`src/rtl/timer_pkg.sv`:
```
`default_nettype none
// ============================================================================
// Module      : timer_pkg
// Description : Shared definitions for the countdown timer: FSM state
//               encoding and default counter/prescaler widths.
// Revision    : 1.0 - initial release
// ============================================================================
package timer_pkg;

  localparam int unsigned c_DEF_WIDTH       = 32;
  localparam int unsigned c_DEF_PRESC_WIDTH = 8;

  typedef enum logic [1:0] {
    ST_IDLE   = 2'd0,
    ST_RUN    = 2'd1,
    ST_PAUSED = 2'd2
  } state_t;

endpackage : timer_pkg
`default_nettype wire

```
`src/rtl/tick_prescaler.sv`:
```
`default_nettype none
// ============================================================================
// Module      : tick_prescaler
// Description : Clock divider producing a one-cycle tick every
//               i_prescale+1 counted cycles. The count is held while i_hold
//               is high and restarted from zero by i_clear.
// Ports       : clk, rst     - clock, asynchronous active-high reset
//               i_clear      - restart division from zero
//               i_hold       - freeze the divider (no tick while high)
//               i_prescale   - divide ratio minus one
//               o_tick       - one-cycle tick output
// Revision    : 1.0 - initial release
// ============================================================================
module tick_prescaler #(
  parameter int unsigned WIDTH = 8
) (
  input  logic             clk,
  input  logic             rst,
  input  logic             i_clear,
  input  logic             i_hold,
  input  logic [WIDTH-1:0] i_prescale,
  output logic             o_tick
);

  logic [WIDTH-1:0] r_cnt;
  logic             w_wrap;

  // >= rather than == keeps the divider bounded whatever r_cnt holds.
  assign w_wrap = (r_cnt >= i_prescale);
  assign o_tick = !i_hold && w_wrap;

  always_ff @(posedge clk or posedge rst) begin
    if (rst) begin
      r_cnt <= '0;
    end else if (i_clear) begin
      r_cnt <= '0;
    end else if (!i_hold) begin
      r_cnt <= w_wrap ? '0 : r_cnt + 1'b1;
    end
  end

endmodule : tick_prescaler
`default_nettype wire

```
`src/rtl/countdown_timer.sv`:
```
`default_nettype none
// ============================================================================
// Module      : countdown_timer
// Description : Programmable countdown timer with one-shot / auto-reload
//               modes, pause, sticky interrupt and overrun flags.
//               Optional feature macro: TIMER_PRESCALER_EN - when defined a
//               tick_prescaler divides the count rate by prescale_i+1
//               (sampled with start_i); otherwise every RUN cycle is a tick.
// Ports       : clk_i, rst_i   - clock, asynchronous active-high reset
//               start_i        - load period_i / periodic_i and run
//               stop_i         - abort countdown without expiry
//               pause_i        - freeze countdown while high
//               periodic_i     - 1 = auto-reload, 0 = one-shot
//               period_i       - countdown length in ticks
//               prescale_i     - tick divider (macro builds only)
//               irq_ack_i      - clears irq_o and overrun_o
//               count_o        - remaining ticks
//               busy_o         - RUN or PAUSED
//               expired_o      - one-cycle expiry pulse
//               irq_o          - sticky expiry flag
//               overrun_o      - sticky expiry-while-irq flag
//               cfg_err_o      - one-cycle pulse on start with period 0
// Revision    : 1.0 - initial release
// ============================================================================
module countdown_timer
  import timer_pkg::*;
#(
  parameter int unsigned WIDTH       = c_DEF_WIDTH,
  parameter int unsigned PRESC_WIDTH = c_DEF_PRESC_WIDTH
) (
  input  logic                   clk_i,
  input  logic                   rst_i,
  input  logic                   start_i,
  input  logic                   stop_i,
  input  logic                   pause_i,
  input  logic                   periodic_i,
  input  logic [WIDTH-1:0]       period_i,
  input  logic [PRESC_WIDTH-1:0] prescale_i,
  input  logic                   irq_ack_i,
  output logic [WIDTH-1:0]       count_o,
  output logic                   busy_o,
  output logic                   expired_o,
  output logic                   irq_o,
  output logic                   overrun_o,
  output logic                   cfg_err_o
);

  localparam logic [WIDTH-1:0] c_ONE = {{(WIDTH-1){1'b0}}, 1'b1};

  state_t           r_state;
  state_t           w_state_nxt;
  logic [WIDTH-1:0] r_count;
  logic [WIDTH-1:0] w_count_nxt;
  logic [WIDTH-1:0] r_period;
  logic             r_periodic;
  logic             r_expired;
  logic             r_irq;
  logic             r_overrun;
  logic             r_cfg_err;

  logic             w_start_ok;
  logic             w_start_bad;
  logic             w_run_cycle;
  logic             w_tick;
  logic             w_expire;

  // stop_i outranks start_i, so a start accompanied by a stop is ignored.
  assign w_start_ok  = start_i && !stop_i && (period_i != '0);
  assign w_start_bad = start_i && !stop_i && (period_i == '0);

  // A cycle may count only when no higher-priority request is present.
  assign w_run_cycle = (r_state == ST_RUN) && !stop_i && !start_i && !pause_i;

`ifdef TIMER_PRESCALER_EN
  logic [PRESC_WIDTH-1:0] r_prescale;

  always_ff @(posedge clk_i or posedge rst_i) begin
    if (rst_i) begin
      r_prescale <= '0;
    end else if (w_start_ok) begin
      r_prescale <= prescale_i;
    end
  end

  tick_prescaler #(
    .WIDTH (PRESC_WIDTH)
  ) u_tick_prescaler (
    .clk        (clk_i),
    .rst        (rst_i),
    .i_clear    (w_start_ok),
    .i_hold     (!w_run_cycle),
    .i_prescale (r_prescale),
    .o_tick     (w_tick)
  );
`else
  logic w_unused_prescale;
  assign w_unused_prescale = ^prescale_i;
  assign w_tick            = w_run_cycle;
`endif

  // Next-state / next-count decode in priority order stop > start > pause > tick.
  always_comb begin
    w_state_nxt = r_state;
    w_count_nxt = r_count;
    w_expire    = 1'b0;
    if (stop_i) begin
      if (r_state != ST_IDLE) begin
        w_state_nxt = ST_IDLE;
        w_count_nxt = '0;
      end
    end else if (start_i) begin
      if (period_i != '0) begin
        w_state_nxt = ST_RUN;
        w_count_nxt = period_i;
      end
    end else if ((r_state == ST_RUN) && pause_i) begin
      w_state_nxt = ST_PAUSED;
    end else if ((r_state == ST_PAUSED) && !pause_i) begin
      w_state_nxt = ST_RUN;
    end else if (w_tick) begin
      if (r_count > c_ONE) begin
        w_count_nxt = r_count - c_ONE;
      end else begin
        // Count of one (zero cannot occur in RUN) ends this period.
        w_expire = 1'b1;
        if (r_periodic) begin
          w_count_nxt = r_period;
        end else begin
          w_count_nxt = '0;
          w_state_nxt = ST_IDLE;
        end
      end
    end
  end

  always_ff @(posedge clk_i or posedge rst_i) begin
    if (rst_i) begin
      r_state <= ST_IDLE;
    end else begin
      r_state <= w_state_nxt;
    end
  end

  always_ff @(posedge clk_i or posedge rst_i) begin
    if (rst_i) begin
      r_count    <= '0;
      r_period   <= '0;
      r_periodic <= 1'b0;
      r_expired  <= 1'b0;
      r_irq      <= 1'b0;
      r_overrun  <= 1'b0;
      r_cfg_err  <= 1'b0;
    end else begin
      r_count   <= w_count_nxt;
      r_expired <= w_expire;
      r_cfg_err <= w_start_bad;
      if (w_start_ok) begin
        r_period   <= period_i;
        r_periodic <= periodic_i;
      end
      // A fresh expiry wins over a same-cycle ack for irq, but the ack
      // still clears any overrun.
      if (w_expire) begin
        r_irq <= 1'b1;
      end else if (irq_ack_i) begin
        r_irq <= 1'b0;
      end
      if (irq_ack_i) begin
        r_overrun <= 1'b0;
      end else if (w_expire && r_irq) begin
        r_overrun <= 1'b1;
      end
    end
  end

  assign count_o   = r_count;
  assign busy_o    = (r_state != ST_IDLE);
  assign expired_o = r_expired;
  assign irq_o     = r_irq;
  assign overrun_o = r_overrun;
  assign cfg_err_o = r_cfg_err;

endmodule : countdown_timer
`default_nettype wire
```
`config.mk`:
```
export PLATFORM = asap7
export DESIGN_NAME = countdown_timer
export DESIGN_NICKNAME = d
export VERILOG_FILES = /design/src/rtl/timer_pkg.sv /design/src/rtl/tick_prescaler.sv /design/src/rtl/countdown_timer.sv
export SDC_FILE = /design/constraint.sdc
export NUM_CORES = 1
export LEC_CHECK = 0
export BUFFER_PORTS_ARGS = -buffer_cell BUFx4_ASAP7_75t_R
export CORE_MARGIN = 2
export CORE_UTILIZATION = 49
export CORNER = BC
export CTS_CLUSTER_DIAMETER = 20
export CTS_CLUSTER_SIZE = 30
export DETAILED_ROUTE_END_ITERATION = 12
export GPL_TIMING_DRIVEN = 1
export PLACE_DENSITY = 0.72
export SLEW_MARGIN = 30
export SYNTH_ARGS = -nofsm -noshare
export SYNTH_HDL_FRONTEND = slang
export SYNTH_SLANG_ARGS = --single-unit
```
`constraint.sdc`:
```
# times in ps, capacitances in fF
create_clock -name clk_i -period 345 [get_ports clk_i]
set_input_delay 51.75 -clock clk_i [delete_from_list [all_inputs] [get_ports clk_i]]
set_output_delay 51.75 -clock clk_i [all_outputs]
set_load 1 [all_outputs]
```
==> results of run 1 <==
==> worst min-delay path, stage by stage <==
cell,delay [ps]
BUFx4,14
INVx1,6
OA21x2,12
==> sequential cells by signal, indices dropped and copies added (netlist names) <==
signal	count
count_o	32
expired_o	1
cfg_err_o	1
irq_o	1
overrun_o	1
r_state	2
r_periodic	1
r_period	32
==> cells by family after synthesis <==
family / Yosys count
and+or+nand+nor: 159
AOI/OAI and AO/OA: 146
xor gates and xnor gates: 20
DFF: 71
buffers and inverters: 98
other: 1
==> power by group through the flow <==
| stage | clock (mW) | combinational, mW | sequential [mW] |
|---|---|---|---|
| final | 0.225 | 0.328 | 0.361 |
| after global routing | 0.237 | 0.343 | 0.364 |
| after CTS | 0.227 | 0.328 | 0.360 |
| after detailed placement | 0 | 0.327 | 0.367 |
| after global placement | 0 | 0.324 | 0.365 |
| after floorplan | 0 | 0.238 | 0.357 |
==> final timing paths <==
check	startpoint	end	slack, ps
max in group asynchronous	rst_i	r_period[22]	248
worst max register to register	count_o[14]	count_o[0]	61
worst min register to register	r_period[28]	r_period[28]	40
worst max-delay path	count_o[14]	count_o[0]	61
min in group asynchronous	rst_i	r_period[0]	27
worst min-delay path	irq_ack_i	overrun_o	22
==> metrics by stage <==
| stage | hold WS (ps) | setup slack [ps] | instances | utilization [%] |
|---|---|---|---|---|
| 2_1_floorplan | 36.6 | 101 | 565 | - |
| 3_3_place_gp | 39.3 | 57.3 | 704 | 60.1 |
| 3_5_place_dp | 39.8 | 55.3 | 704 | 60.1 |
| 4_1_cts | 22.7 | 71.9 | 717 | 61.4 |
| 5_1_grt | 20.1 | 61.7 | 717 | 61.4 |
| 6_report | 22.2 | 61.0 | 717 | 61.4 |
==> final cells by class <==
| cell class | instances | area [µm²] | share of cell area (%) |
|---|---|---|---|
| Sequential cell | 71 | 26.9 | 33.3 |
| Inverter | 67 | 2.95 | 3.64 |
| Clock buffer | 13 | 1.68 | 2.07 |
| Tie cell | 71 | 3.11 | 3.84 |
| Tap cell | 84 | 2.45 | 3.03 |
| Multi-Input combinational cell | 325 | 34.9 | 43.2 |
| Timing Repair Buffer | 86 | 8.79 | 10.9 |
==> layer usage <==
metal  global-route usage (%)  part of all wire, %  up-vias
M2                       20.6                   33     3062
M4                       4.16                   17       64
M6                          0                    0        0
M5                       2.21                  3.3        0
M1                          -                    -     1992
M7                          0                    0        -
M3                       16.8                   47      552
==> layout by cell type, fill, tap and decap left out, types with 13 or more instances in the layout <==
cell         synthesis  layout
AOI22x1             14      14
AND4x1              25      25
AOI21x1             16      16
NAND2x1             28      28
BUFx4                0      84
OAI21x1             13      13
AO21x1              33      33
XNOR2x2             20      20
OA21x2              17      17
OR3x1               28      28
AND3x1              30      30
AND2x2              18      18
TIEHIx1              1      71
DFFASRHQNx1         71      71
INVx1               67      66
AO32x1              29      29
==> impl_results.md, run 1 <==
- Final Hold Viols: 0
- Cts repair resizes: 0
- RSZ-0062 raised after global routing: no
- Clk sink count: 71
- Slew Viols, Final: 0
- Critical path's slowest cell: DFFASRHQNx1
- Setup-failing EPs final: 0
- Slew @ Worst Pin: around 130 ps
- Cell breakdown of the critical path: AND4x1 -> NAND3x1 -> OR4x1 -> BUFx6f -> OR3x1 -> AOI221x1 -> AO221x1
- Flop and latch count out of synthesis: 71
- Area leader, netlist: DFFASRHQNx1
- Vias: ~5700
- Max-cap check violation count: 0
- Xor/xnor share of the synthesized area: about 4.8%
- Hold Path Depth: 3
- Clock share of power: 24.6%
- Buffer and inverter count on the worst path: 1
- Count of cell types in the netlist: 32
- Max-Slew Margin vs Limit: about 60%
- DP HPWL: roughly 1.4 mm
- Antenna-violating nets left: 0
- Post-synthesis average cell area: between 0.1 and 0.15 µm²
- Min-Delay Path Class: in2reg
- DR WL/cell: 2.56 µm
- Setup CP Type: reg2reg
- Post-synthesis compound-gate area fraction: approximately 25%
- Most frequent cell after synthesis: DFFASRHQNx1
- Area share of the largest cell type after synthesis: between 40% and 50%
- Die height: around 16 µm
- Asr flop ratio synth: 100%
- Internal Pwr Total: 0.595 mW
- Sequential power share: around two fifths
- Setup TNS: 0 ps
- Total power: about 0.91 mW
- Rows: 42
- CP top delay family: simple AND/OR/NAND/NOR gates
- CP max FO: 30
- First DRT Iteration DRCs: 146
- Tmin final: roughly 280 ps
- Combinational share of power: a little over a third
- Synth top cells by count: DFFASRHQNx1 (71), INVx1 (67), AO21x1 (33)
- Die X-Extent: between 15 and 20 µm
- IO Pins: 84
- Routed WL: 1.83 mm
- Area Overhead vs Synth: 20.2%
- Top cells by area, synth: DFFASRHQNx1 (40%), AO32x1 (5.0%), XNOR2x2 (4.8%)
- Final instance area: slightly above 80 µm²
- Post-CTS Setup Bufs: 0
- Nets: approximately 680
- CTS H-tree lvls: 3
- CTS buffer count: 9
- Full die area: about 250 µm²
- Main flop type after synthesis: DFFASRHQNx1
- FILL cells: between 700 and 800
- Root Buffer: BUFx4
- Cts hold-fix bufs: 0
- GR Overflow Total: 0
- WL M2: approximately 610 µm
- Clk buf depth: 2
- Status: completed
- Post-Synthesis Cells: 495
- Sw Ratio: 34.9%
- Tot GR Track Use: under 10%
- Share of cells above drive strength 1: between 20% and 30%
- Warnings from Yosys: 1
- CP startpoint kind: register
- DRT Pass-1 Iters: 4
- Final period utilization: ~82%
- M4 routed WL: 305 µm
- Largest net degree at the start of global routing: 40
- # port buffers: 75
- Initial Utilization: slightly above 50%
- Crit path capture type: register
- Adder-Cell Fraction of Synth Area: 0%
- CP Data Required Time: between 300 and 400 ps
- Register area share after synthesis: between 40 and 50%
- Avg Vias per Cell: around 7.9
- Largest family of logic cells by synthesized area: compound AO/OA/AOI/OAI gates
- Clock Skews: 4.23 ps
- Worst-Skew Late Latency: 48 ps
- GPL Wtd Cong: approximately 0.56
- Wire length of the first global-routing pass: approximately 2.8 mm
- Sw Pwr: 0.319 mW
- Worst path depth: 7
- Worst VDD drop: ~3800 µV
- Vias in the first global route: 4981
- Static leakage: around 40 nW
- DRC: 0
- Arrival @ worst endpoint: between 300 and 400 ps
- Mapped Area: 67.2 µm²
- Fmax: between 3000 and 4000 MHz
- # diodes: 0
- Simple-Gate Fraction of Synth Area: 22.1%
- M3 Wirelength: approximately 860 µm
- Post-DP Area: between 70 and 80 µm²
- Power per cell area: between 10000 and 15000 mW/mm²
- CTS tree: built
- Area of the core: about 130 µm²
- Crit path largest cell delay: approximately 64 ps
- Clk pin slew, worst setup/hold paths: 17 ps
- Worst reg2reg path depth: 7
(Power assumes the default switching activity.)
==> run 2: changes to the inputs <==
==> constraint.sdc (replaced) <==
# times in ps, capacitances in fF
create_clock -name clk_i -period 270 [get_ports clk_i]
set_input_delay 40.5 -clock clk_i [delete_from_list [all_inputs] [get_ports clk_i]]
set_output_delay 40.5 -clock clk_i [all_outputs]
set_load 1 [all_outputs]
==> impl_results.md, run 2 (same netlist as run 1, synthesis figures left out) <==
- Status: completed
- Area Overhead vs Synth: 22.0%
- Clk pin slew, worst setup/hold paths: 16 ps (about the same)
- Arrival @ worst endpoint: 288 ps (-30 ps)
- CP max FO: 12 (-60%)
- Crit path capture type: register
- Commonest cells after routing, fill and taps aside: BUFx4 (84), DFFASRHQNx1 (71), TIEHIx1 (71)
- Routed WL: 1.85 mm (+0.82%)
- Vias: 5788 (+2.1%)
- Static leakage: 40.9 nW (+3.1%)
- Power per cell area: 14300 mW/mm² (+26%)
- RSZ-0062 raised after global routing: no
- Rows: 42 (unchanged)
- DP HPWL: 1.43 mm (+5.6%)
- # diodes: 0 (unchanged)
- CTS tree: built
- Setup-failing EPs final: 0 (unchanged)
- Die X-Extent: 15.7 µm (unchanged)
- DRC: 0 (unchanged)
- Nets: 691 (+1.9%)
- CTS buffer count: 9 (unchanged)
- Clk buf depth: 2 (unchanged)
- Avg Vias per Cell: 7.92 (+0.13%)
- Largest net degree at the start of global routing: 34 (-15%)
- Worst VDD drop: 5450 µV (+44%)
- GR Overflow Total: 0 (unchanged)
- Worst-Skew Late Latency: 47 ps (about the same)
- Antenna-violating nets left: 0 (unchanged)
- Min-Delay Path Class: in2async
- Cts hold-fix bufs: 0 (unchanged)
- Tmin final: 245 ps (-39.3 ps)
- DRT Pass-1 Iters: 4 (unchanged)
- Root Buffer: BUFx4
- Worst setup path start: count_o[1]
- IO Pins: 84 (unchanged)
- FF-to-FF Start: count_o[1]
- First DRT Iteration DRCs: 190 (+30%)
- Setup CP Type: reg2reg
- Final Hold Viols: 0 (unchanged)
- Clock Skews: 3.17 ps (-1.06 ps)
- Full die area: 247 µm² (unchanged)
- Vias in the first global route: 4991 (+0.20%)
- Setup TNS: 0 ps (unchanged)
- Max-Slew Margin vs Limit: 76.8% (+16 points)
- DR WL/cell: 2.53 µm (-1.1%)
- GPL Wtd Cong: 0.607 (+8.7%)
- WL M2: 641 µm (+5.8%)
- Post-CTS Setup Bufs: 0 (unchanged)
- M3 Wirelength: 831 µm (-3.7%)
- Share of cells above drive strength 1: 28.6% (+1.6 points)
- Area of the core: 132 µm² (unchanged)
- Reg2reg setup slack: 25 ps (-36 ps)
- Final period utilization: 90.6% (+8.3 points)
- Initial Utilization: 51.1% (unchanged)
- CTS H-tree lvls: 3 (unchanged)
- Worst reg2reg path depth: 6 (-1)
- Total power: 1.17 mW (+28%)
- Clk sink count: 71 (unchanged)
- Die height: 15.7 µm (unchanged)
- Slew @ Worst Pin: 74.3 ps (-52.7 ps)
- CP startpoint kind: register
- Fmax: 4090 MHz (+16%)
- Wire length of the first global-routing pass: 2.82 mm (+1.1%)
- Reg2reg end: count_o[17]
- M4 routed WL: 309 µm (+1.3%)
- Max-cap check violation count: 0 (unchanged)
- Commonest non-fill, non-tap cell in the layout: BUFx4
- Cts repair resizes: 0 (unchanged)
- Tot GR Track Use: 9.04% (+0.11 points)
- # port buffers: 75 (unchanged)
- CP Data Required Time: 313 ps (-65 ps)
- Highest metal used: M5
- Slew Viols, Final: 0 (unchanged)
run 2: final cells by class:
class                      count  area [µm²]
clock buffer                  14        1.65
fill                         704        49.7
inverter                      67        2.95
multi-input combinational    325        34.9
sequential                    71        26.9
tap                           84        2.45
tie                           71        3.11
timing repair buffer          99        9.99
run 2: metal layers:
metal | global-route usage, % | vias to the layer above
M2 | 21.8 | 3151
M6 | 0 | 0
M7 | 0 | -
M3 | 16.5 | 557
M5 | 2.69 | 0
M1 | - | 2019
M4 | 3.47 | 61
run 2: worst max-delay path, stage by stage, from the launching register on:
cell         delay, ps
DFFASRHQNx1         59
AND4x1              40
AND2x2              35
AND5x1              34
XNOR2x2             26
AO32x1              22
OA22x2              18
run 2: worst max-delay path by stage:
stage | to | slack [ps]
2_1_floorplan | count_o[27] | 33
3_3_place_gp | count_o[0] | 6
3_5_place_dp | count_o[0] | 6
4_1_cts | count_o[17] | 29
5_1_grt | count_o[17] | 22
6_report | count_o[17] | 25
run 2: through the flow:
stage	setup WS, ps	cells	util (%)	area (µm²)	hold slack [ps]
finish	25.3	731	62.3	82.0	8.69
global route	22.3	731	62.3	82.0	5.82
CTS	28.9	731	62.3	82.0	7.33
detailed placement	5.50	717	61.0	80.4	38.9
global placement	6.34	717	61.0	80.4	38.0
floorplan	33.0	565	-	70.3	36.6
run 2: where the power goes:
| group | total [mW] | switching, mW | internal [mW] |
|---|---|---|---|
| logic | 0.438 | 0.210 | 0.228 |
| registers | 0.454 | 0.0659 | 0.388 |
| clock network | 0.279 | 0.132 | 0.147 |
